===== src/rtl/pc_fetch_unit.sv =====
// Program-counter fetch unit: boot delay, redirect/predict/sequential PC
// selection, stall handling with a single latest-wins pending redirect, halt.
module pc_fetch_unit #(
  parameter int              XLEN      = 32,
  parameter logic [XLEN-1:0] RESET_VEC = '0,
  parameter int              BOOT_WAIT = 2,
  parameter int              ALIGN     = 2
) (
  input  logic            i_clk,
  input  logic            i_rst_n,
  input  logic            i_pc_enable,
  input  logic            i_redirect,
  input  logic [XLEN-1:0] i_redirect_pc,
  input  logic            i_predict_taken,
  input  logic [XLEN-1:0] i_predict_pc,
  input  logic            i_halt,
  output logic [XLEN-1:0] o_pc,
  output logic [XLEN-1:0] o_pc_plus4,
  output logic            o_valid,
  output logic            o_redirect_pending
);

  typedef enum logic [1:0] {
    ST_BOOT = 2'd0,
    ST_RUN  = 2'd1,
    ST_HALT = 2'd2
  } state_t;

  // Last BOOT cycle index; the transition to RUN happens on that edge.
  localparam logic [3:0] BOOT_LAST = 4'(BOOT_WAIT - 1);

  // Mask that clears the low ALIGN bits of any loaded target.
  logic [XLEN-1:0] align_mask;
  for (genvar gi = 0; gi < XLEN; gi++) begin : g_align_mask
    assign align_mask[gi] = (gi >= ALIGN);
  end

  state_t          state_reg, state_next;
  logic [3:0]      cnt_reg, cnt_next;
  logic [XLEN-1:0] pc_reg, pc_next;
  logic            valid_reg, valid_next;
  logic            pend_reg, pend_next;
  logic [XLEN-1:0] pend_pc_reg, pend_pc_next;

  // Next-state and next-PC selection; halt beats predict, redirect/pending beat halt.
  always_comb begin
    state_next   = state_reg;
    cnt_next     = cnt_reg;
    pc_next      = pc_reg;
    pend_next    = pend_reg;
    pend_pc_next = pend_pc_reg;
    case (state_reg)
      ST_BOOT: begin
        if (i_redirect) begin
          pend_next    = 1'b1;
          pend_pc_next = i_redirect_pc;
        end
        if (cnt_reg == BOOT_LAST) begin
          state_next = ST_RUN;
          cnt_next   = 4'd0;
        end else begin
          cnt_next = cnt_reg + 4'd1;
        end
      end
      ST_RUN: begin
        if (i_pc_enable) begin
          if (i_redirect) begin
            pc_next   = i_redirect_pc & align_mask;
            pend_next = 1'b0;
          end else if (pend_reg) begin
            pc_next   = pend_pc_reg & align_mask;
            pend_next = 1'b0;
          end else if (i_halt) begin
            state_next = ST_HALT;
          end else if (i_predict_taken) begin
            pc_next = i_predict_pc & align_mask;
          end else begin
            pc_next = pc_reg + XLEN'(4);
          end
        end else if (i_redirect) begin
          // Stalled: remember only the most recent correction.
          pend_next    = 1'b1;
          pend_pc_next = i_redirect_pc;
        end
      end
      ST_HALT: begin
        if (i_redirect) begin
          pc_next    = i_redirect_pc & align_mask;
          pend_next  = 1'b0;
          state_next = ST_RUN;
        end
      end
      default: begin
        state_next = ST_BOOT;
        cnt_next   = 4'd0;
      end
    endcase
    valid_next = (state_next == ST_RUN);
  end

  // State register with synchronous active-low reset; pending target is discarded on reset.
  always_ff @(posedge i_clk) begin
    if (!i_rst_n) begin
      state_reg   <= ST_BOOT;
      cnt_reg     <= 4'd0;
      pc_reg      <= RESET_VEC;
      valid_reg   <= 1'b0;
      pend_reg    <= 1'b0;
      pend_pc_reg <= '0;
    end else begin
      state_reg   <= state_next;
      cnt_reg     <= cnt_next;
      pc_reg      <= pc_next;
      valid_reg   <= valid_next;
      pend_reg    <= pend_next;
      pend_pc_reg <= pend_pc_next;
    end
  end

  assign o_pc               = pc_reg;
  assign o_pc_plus4         = pc_reg + XLEN'(4);
  assign o_valid            = valid_reg;
  assign o_redirect_pending = pend_reg;

endmodule

===== config.mk =====
export PLATFORM = asap7
export DESIGN_NAME = pc_fetch_unit
export DESIGN_NICKNAME = d
export VERILOG_FILES = /design/src/rtl/pc_fetch_unit.sv
export SDC_FILE = /design/constraint.sdc
export NUM_CORES = 1
export LEC_CHECK = 0
export BUFFER_PORTS_ARGS = -buffer_cell BUFx3_ASAP7_75t_R
export CELL_PAD_IN_SITES_DETAIL_PLACEMENT = 1
export CELL_PAD_IN_SITES_GLOBAL_PLACEMENT = 1
export CORE_ASPECT_RATIO = 1.5
export CORE_MARGIN = 1.5
export CORE_UTILIZATION = 41
export CORNER = WC
export DETAILED_ROUTE_END_ITERATION = 6
export GPL_ROUTABILITY_DRIVEN = 1
export GPL_TIMING_DRIVEN = 0
export PLACE_DENSITY = 0.78
export SYNTH_ARGS = -nofsm -noshare
export SYNTH_HDL_FRONTEND = slang
export SYNTH_SLANG_ARGS = --single-unit

===== constraint.sdc =====
# times in ps, capacitances in fF
create_clock -name i_clk -period 680 [get_ports i_clk]
set_clock_uncertainty 10 [all_clocks]
set_input_delay 102 -clock i_clk [delete_from_list [all_inputs] [get_ports i_clk]]
set_output_delay 102 -clock i_clk [all_outputs]
set_load 2 [all_outputs]

==> run metrics, run 1 <==
Distinct cells, synth 34; overall power 0.278 mW; max cap viols 0; top-count cell post-synth BUFx2; critical path fanouts, max 7; Leak 1170 nW; status completed; Mapped Cells 552; Via density 7.36; Ys Warns 1; Slew Limit Fails 0; number of global-route vias before repair 5938; clk buf depth 2; slew margin rel. 66.1%; share of cells above drive strength 1 53.8%; Antenna Cells 0; cts hold-fix bufs 0; post-route ant nets 0; post-synth top area share 29.7%; Worst-Margin Slew 108 ps; synthesized area 65.8 sq um; share of flip-flops with an asynchronous set or reset 0%; Worst path most repeated cell OR5x1; NumNets Final 783; largest family of logic cells by synthesized area compound AO/OA/AOI/OAI gates; post-DP HPWL 1.75 mm; Clock Sinks 67; filler cell count 1207; Final Worst Setup Slack 10.1 ps; Port-buffer cells 126; first-pass GRT wire length 3.39 mm; Worst-path clk slew 34 ps; GRT Residual Overflow 0; critical-path cell list OR3x1, OR5x1, OR5x1, BUFx6f, NOR2x2, XNOR2x2, BUFx3; Startpoint Class flop; Core Region 159 sq um; Placer Congestion 0.581; Multi-input gate area 37.1 sq um; M3 wire length 1.26 mm; Worst EP required 568 ps; Final Util 52.7%; die height 18.5 um; Finish-stage setup viols 0; Worst Setup Path Type reg2out; top cells by area, synth DFFHQNx1, BUFx2, OA211x2; Crit path largest cell delay 109 ps; Compound-Gate Fraction of Synth Area 31.2%; most common flop cell mapped by yosys DFFHQNx1; WHS 35.1 ps; Pwr Density 3320 nW/um^2; routed len/inst 2.78 um; DRC viols 0; drt pass-1 iters 4; register area 19.5 sq um; Peak VDD IR 1.39 mV; Period Utilization, post-route 98.5%; GR Util All Layers 11.1%; depth of the CTS H-tree 3; M2 wire length 759 um; vias 6114; largest net degree at the start of global routing 11; simple-gate portion of the synthesized area 20.6%; fin cells 831; adder-cell share of the synthesized area 0%; DIE AREA 247 sq um; cell count of the worst reg-to-reg path 9; Critical-path top delay cell DFFHQNx1; Cells after DPL 795; initial core utilization 41.5%; CTS tree done; Post-Place Setup Slack 53.1 ps; xor/xnor share of the synthesized area 4.39%; Seq/Total Area, Yosys 29.7%; Synth top cells by count BUFx2, DFFHQNx1, OA211x2; CTS Buf Count 9; f_max 1.49 GHz; Die X 13.3 um; Fin. Hold Viols 0; Data arrival, critical path 558 ps; CTS root buffer BUFx4; #FFs+latches synth 67; Synth area leader DFFHQNx1; Hold Crit Depth 3; Tmin final 670 ps; Skew-Pair Late Insertion Delay 92 ps; num ports 136; Area growth syn-to-layout 27.2%; Post-Route WL 2.31 mm; M4 wire length 203 um; First DRT Iteration DRCs 155; worst hold path type in2reg; Worst setup EP type output port; Rows 57; syn_area_per_cell 0.119 sq um
cell families (layout without fill, tap and decap cells):
logic type / Yosys count / after routing
AOI/OAI and AO/OA: 182 / 182
xor gates and xnor gates: 18 / 18
buffers and inverters: 141 / 303
DFF: 67 / 67
other: 1 / 4
and+or+nand+nor: 143 / 143
per-layer routing:
layer	vias up	global-route usage [%]	part of all wire [%]
M2	3342	21.0	33
M6	0	0	0
M7	-	0	0
M4	95	2.76	8.8
M3	430	25.9	54
M5	0	3.31	4.0
M1	2247	-	-
repair_timing:
item | 4_1_cts | 5_1_grt
cloned | 0 | 0
pin swaps | 1 | 3
gates resized for setup | 0 | 2
setup endpoints to repair | 8 | 4
setup buffers | 9 | 12
cell type report:
cell class	count	area share (%)
Timing Repair Buffer	147	15.0
Tap cell	114	3.97
Multi-Input combinational cell	343	44.3
Clock buffer	15	2.14
Tie cell	4	0.209
Sequential cell	67	23.3
Inverter	47	2.47
Buffer	94	8.57
power by group:
| group | switching (mW) | internal, mW | leakage, nW | total [mW] |
|---|---|---|---|---|
| logic | 0.0460 | 0.0497 | 953 | 0.0966 |
| registers | 0.00710 | 0.104 | 182 | 0.111 |
| clock network | 0.0331 | 0.0373 | 31.4 | 0.0704 |
| total | 0.0861 | 0.191 | 1170 | 0.278 |
worst paths after layout:
path                    from             end  slack, ps
hold reg to reg      o_pc[5]         o_pc[5]        105
setup / recovery    o_pc[20]  o_pc_plus4[31]         10
hold / removal    i_redirect    state_reg[1]         35
setup reg to reg     o_pc[2]        o_pc[23]        123
metrics by stage:
| step | instance area (sq um) | setup TNS [ps] |
|---|---|---|
| 3_3_place_gp | 80.3 | 0 |
| 2_1_floorplan | 65.9 | 0 |
| 5_1_grt | 83.7 | -2.18 |
| 4_1_cts | 82.8 | 0 |
| 3_5_place_dp | 80.3 | 0 |
| 6_report | 83.7 | 0 |
cell usage in the layout, fill, tap and decap left out, drive strengths merged, types with 2 or more instances in the layout:
master and n:
AO21 35, BUF 256, NAND2 41, XNOR2 17, NOR2 12, AO32 19
AOI211 2, OA21 27, AND3 11, INV 47, OAI21 16, AND2 15
AOI21 11, OR3 19, OR4 13, DFFHQN 67, AOI22 3, AND4 5
OR5 10, OR2 11, TIELO 4, NOR3 6, OA211 52, AO221 15
worst max-delay path: cells and delay by family, from the launching register on:
kind          cells  cell delay (ps)
simple gates      4              233
buf+inv           2               67
flops             1              109
xor+xnor          1               55
No activity file was read; power rests on OpenSTA's default activity.
==> run 2, diff against run 1 <==
--- a/config.mk
+++ b/config.mk
@@ -9,13 +9,13 @@
 export CELL_PAD_IN_SITES_DETAIL_PLACEMENT = 1
 export CELL_PAD_IN_SITES_GLOBAL_PLACEMENT = 1
 export CORE_ASPECT_RATIO = 1.5
-export CORE_MARGIN = 1.5
+export CORE_MARGIN = 1
 export CORE_UTILIZATION = 41
 export CORNER = WC
 export DETAILED_ROUTE_END_ITERATION = 6
 export GPL_ROUTABILITY_DRIVEN = 1
 export GPL_TIMING_DRIVEN = 0
-export PLACE_DENSITY = 0.78
+export PLACE_DENSITY_LB_ADDON = 0.1
 export SYNTH_ARGS = -nofsm -noshare
 export SYNTH_HDL_FRONTEND = slang
 export SYNTH_SLANG_ARGS = --single-unit
==> run metrics, run 2 (same netlist as run 1, synthesis figures left out) <==
cell count of the worst reg-to-reg path 9 (unchanged); DIE AREA 216 sq um (-12%); largest net degree at the start of global routing 11 (unchanged); Pwr Density 3260 nW/um^2 (-1.8%); Rows 57 (unchanged); share of cells above drive strength 1 53.8% (about the same); RSZ-0062 raised after global routing no; Post-Route WL 2.20 mm (-5.1%); status completed; Worst-Margin Slew 115 ps (+6.27 ps); critical path fanouts, max 5 (-2); Placer Congestion 0.571 (-1.7%); critical-path cell list OR3x1, OR5x1, OR5x1, BUFx6f, NOR2x1, XNOR2x2, BUFx3; initial core utilization 41.5% (unchanged); WHS 36.5 ps (+1.43 ps); Via density 7.19 (-2.3%); post-DP HPWL 1.68 mm (-4.5%); Leak 1160 nW (-0.27%); cts hold-fix bufs 0 (unchanged); GRT Residual Overflow 0 (unchanged); CTS Buf Count 9 (unchanged); Die X 12.3 um (-7.5%); Worst setup EP type output port; post-route ant nets 0 (unchanged); Reg-to-Reg Start o_pc[2]; die height 17.5 um (-5.4%); Period Utilization, post-route 97.8% (-0.76 points); Finish-stage setup viols 0 (unchanged); CP Launch Point o_pc[19]; Clock Sinks 67 (unchanged); Worst path most repeated cell OR5x1; CTS tree done; Crit path largest cell delay 102 ps (-7 ps); most frequent cells in the layout BUFx3, BUFx2, DFFHQNx1; First DRT Iteration DRCs 149 (-3.9%); Hold Crit Depth 3 (unchanged); Fin. Hold Viols 0 (unchanged); Startpoint Class flop; Core Region 159 sq um (unchanged); setup TNS 0 ps (unchanged); max cap viols 0 (unchanged); Area growth syn-to-layout 27.0%; Worst-path clk slew 34 ps (about the same); slew margin rel. 64.1% (-2.0 points); depth of the CTS H-tree 3 (unchanged); number of global-route vias before repair 5782 (-2.6%); CTS root buffer BUFx4; Final Util 52.7% (-0.064 points); worst hold path type in2reg; commonest non-fill, non-tap cell in the layout BUFx3; f_max 1.50 GHz (+0.78%); Port-buffer cells 126 (unchanged); Critical-path top delay cell DFFHQNx1; vias 5990 (-2.0%); Skew-Pair Late Insertion Delay 93 ps (about the same); GR Util All Layers 12.1% (+1.0 points); Worst EP required 568 ps (about the same); hold path startpoint i_redirect; Tmin final 665 ps (-5.19 ps); DRC viols 0 (unchanged); routed len/inst 2.64 um (-5.3%); Data arrival, critical path 553 ps (-5 ps); Slew Limit Fails 0 (unchanged); clk buf depth 2 (unchanged); num ports 136 (unchanged); Peak VDD IR 1.15 mV (-17%); Worst Setup Path Type reg2out; Antenna Cells 0 (unchanged); drt pass-1 iters 4 (unchanged); NumNets Final 785 (+0.26%); first-pass GRT wire length 3.15 mm (-7.1%); filler cell count 1183 (-2.0%)
run 2: changes by cell type in the layout (fill, tap and decap cells not counted), sizes merged:
| cell | delta |
|---|---|
| BUF | +1 |
| INV | +1 |
run 2: what timing repair did:
| action | in CTS | in global routing |
|---|---|---|
| setup buffers | 9 | 14 |
| gates resized for setup | 0 | 1 |
| setup endpoints to repair | 7 | 6 |
| pin swaps | 1 | 3 |
run 2: routing by layer:
metal	global-route usage, %	routed length (um)	vias to the layer above	share of wire (%)
M7	0	0	-	0
M6	0	0	0	0
M5	4.01	91	0	4.1
M4	3.02	184	85	8.4
M3	28.0	1180	381	54
M2	23.2	741	3273	34
M1	-	-	2251	-
run 2: per-stage QoR:
stage                     cell area (sq um)  setup slack (ps)  power, mW  instances
after floorplan                        65.9               108      0.178        555
after global placement                 80.3              58.5      0.207        795
after detailed placement               80.3              60.8      0.208        795
after CTS                              82.6              1.28      0.272        819
after global routing                   83.6             0.970      0.280        833
final                                  83.6              15.3      0.273        833
run 2: cell type report:
type	count	area (sq um)	area share, %
Tie cell	4	0.175	0.209
Buffer	94	7.17	8.58
Timing Repair Buffer	149	12.7	15.2
Inverter	47	2.07	2.48
Sequential cell	67	19.5	23.4
Tap cell	114	3.32	3.98
Multi-Input combinational cell	343	37.0	44.3
Clock inverter	1	0.0729	0.0872
Clock buffer	14	1.55	1.85
run 2: worst max-delay path, delay by kind of cell, from the launching register on:
| kind | cells | cell delay (ps) |
|---|---|---|
| xor gates and xnor gates | 1 | 57 |
| buffers and inverters | 2 | 64 |
| DFF | 1 | 102 |
| and+or+nand+nor | 4 | 237 |
run 2: path summary, 6_finish.rpt:
check        slack (ps)             end
max                  15  o_pc_plus4[31]
max reg2reg         124        o_pc[26]
min reg2reg         106         o_pc[5]
min                  36    state_reg[1]
run 2: power by group:
group	switching, mW	internal [mW]
registers	0.00695	0.104
clock network	0.0336	0.0320
logic	0.0454	0.0500
==> run 3, diff against run 2 <==
--- a/config.mk
+++ b/config.mk
@@ -15,7 +15,7 @@
 export DETAILED_ROUTE_END_ITERATION = 6
 export GPL_ROUTABILITY_DRIVEN = 1
 export GPL_TIMING_DRIVEN = 0
-export PLACE_DENSITY_LB_ADDON = 0.1
+export PLACE_DENSITY_LB_ADDON = 0.2
 export SYNTH_ARGS = -nofsm -noshare
 export SYNTH_HDL_FRONTEND = slang
 export SYNTH_SLANG_ARGS = --single-unit
==> run metrics, run 3 (same netlist as run 1, synthesis figures left out) <==
status completed; Die X 12.3 um (unchanged); routed len/inst 2.63 um (-0.30%); drt pass-1 iters 4 (unchanged); die height 17.5 um (unchanged); Post-Place Setup Slack 57.2 ps (-3.68 ps); Final Worst Setup Slack 8.37 ps (-6.93 ps); Tmin final 672 ps (+6.93 ps); setup TNS 0 ps (unchanged); fin cells 834 (+0.12%); P_int 0.207 mW (+12%); Worst setup EP type output port; critical path fanouts, max 7 (+2); num ports 136 (unchanged); overall power 0.296 mW (+8.4%); M2 wire length 722 um (-2.6%); Crit path largest cell delay 101 ps (about the same); post-DP HPWL 1.69 mm (+0.80%); Period Utilization, post-route 98.8% (+1.0 points); Data arrival, critical path 560 ps (+7 ps); uppermost routed layer M5; initial core utilization 41.5% (unchanged); M3 wire length 1.24 mm (+5.3%); Leak 1180 nW (+1.7%); Final Util 53.2% (+0.51 points); Rows 57 (unchanged); switching power 0.0873 mW (+1.6%); Gate power share 32.7% (-2.6 points); first-pass GRT wire length 3.19 mm (+1.3%); RSZ-0062 raised after global routing yes; most frequent cells in the layout BUFx3, BUFx2, DFFHQNx1; clk buf depth 2 (unchanged); Worst path most repeated cell OR5x1; Finish-stage setup viols 0 (unchanged); Critical-path top delay cell DFFHQNx1; Worst-path clk slew 36 ps (about the same); Placer Congestion 0.594 (+4.0%); post-route ant nets 0 (unchanged); share of cells above drive strength 1 53.9% (+0.064 points); DRC viols 0 (unchanged); Fin. Hold Viols 0 (unchanged); register area 19.5 sq um (unchanged); GR Util All Layers 12.2% (+0.064 points); M4 wire length 161 um (-13%); switching portion of total power 29.5% (-2.0 points); Slew Limit Fails 0 (unchanged); clock share of power 29.8% (+5.8 points); commonest non-fill, non-tap cell in the layout BUFx3; Area growth syn-to-layout 28.3%; CTS tree done; CTS root buffer BUFx4; vias 6066 (+1.3%); CTS Buf Count 9 (unchanged); Clock Sinks 67 (unchanged); Peak VDD IR 1.54 mV (+34%); Worst-Margin Slew 103 ps (-11.6 ps); max cap viols 0 (unchanged); Seq pwr share 37.5% (-3.2 points); f_max 1.49 GHz (-1.0%); Post-Route WL 2.19 mm (-0.18%); DIE AREA 216 sq um (unchanged); Skew-Pair Late Insertion Delay 92 ps (about the same); depth of the CTS H-tree 3 (unchanged); First DRT Iteration DRCs 139 (-6.7%); critical-path cell list OR4x1, OR5x1, OR5x1, BUFx6f, NOR2x1, XNOR2x2, BUFx3; Worst EP required 568 ps (about the same); Core Region 159 sq um (unchanged); worst hold path type in2reg; slew margin rel. 67.8% (+3.6 points); Cells after DPL 795 (unchanged); NumNets Final 785 (unchanged); Pwr Density 3500 nW/um^2 (+7.3%); number of global-route vias before repair 5867 (+1.5%); Via density 7.27 (+1.1%); largest net degree at the start of global routing 12 (+1); cts hold-fix bufs 0 (unchanged); Multi-input gate area 37.0 sq um (unchanged); Startpoint Class flop; Worst Setup Path Type reg2out; Antenna Cells 0 (unchanged); GRT Residual Overflow 0 (unchanged); Port-buffer cells 126 (unchanged); filler cell count 1187 (+0.34%)
run 3: critical path: cells and delay by family (launching register included):
kind | cells | cell delay [ps]
AND/OR/NAND/NOR | 4 | 242
XOR/XNOR | 1 | 57
flip-flops | 1 | 101
buffers and inverters | 2 | 67
run 3: metal layers:
metal / up-vias / GRT usage [%]
M6: 0 / 0
M4: 93 / 2.76
M5: 0 / 2.89
M1: 2252 / -
M7: - / 0
M2: 3333 / 23.0
M3: 388 / 29.4
run 3: through the flow:
stage | instance area (sq um) | hold WS, ps
floorplan | 65.9 | 81.8
global placement | 80.3 | 85.8
detailed placement | 80.3 | 87.0
CTS | 83.6 | 34.0
global route | 84.4 | 32.3
finish | 84.4 | 37.2
run 3: power by group through the flow:
stage	Combinational, mW	Sequential (mW)	Clock (mW)
floorplan	0.0641	0.114	0
global route	0.100	0.111	0.0904
detailed placement	0.0926	0.115	0
global placement	0.0916	0.115	0
finish	0.0966	0.111	0.0882
CTS	0.0951	0.111	0.0878
run 3: what timing repair did:
action	in CTS	in global routing
pin swaps	2	2
resized for setup	0	1
setup buffers	12	11
endpoints found under the setup margin	8	2
run 3: worst paths after layout:
| path | startpoint | endpoint | slack [ps] | cells past startpoint |
|---|---|---|---|---|
| min | i_redirect | state_reg[1] | 37 | 3 |
| min reg2reg | o_pc[5] | o_pc[5] | 107 | 2 |
| max | o_pc[25] | o_pc_plus4[31] | 8 | 7 |
| max reg2reg | o_pc[18] | o_pc[23] | 124 | 9 |
run 3: layout make-up:
class                           instances  share of cell area [%]
Clock buffer                           16                    2.85
Tie cell                                4                   0.207
Buffer                                 94                    8.50
Multi-Input combinational cell        343                    43.8
Inverter                               47                    2.45
Tap cell                              114                    3.94
Timing Repair Buffer                  149                    15.1
Sequential cell                        67                    23.1
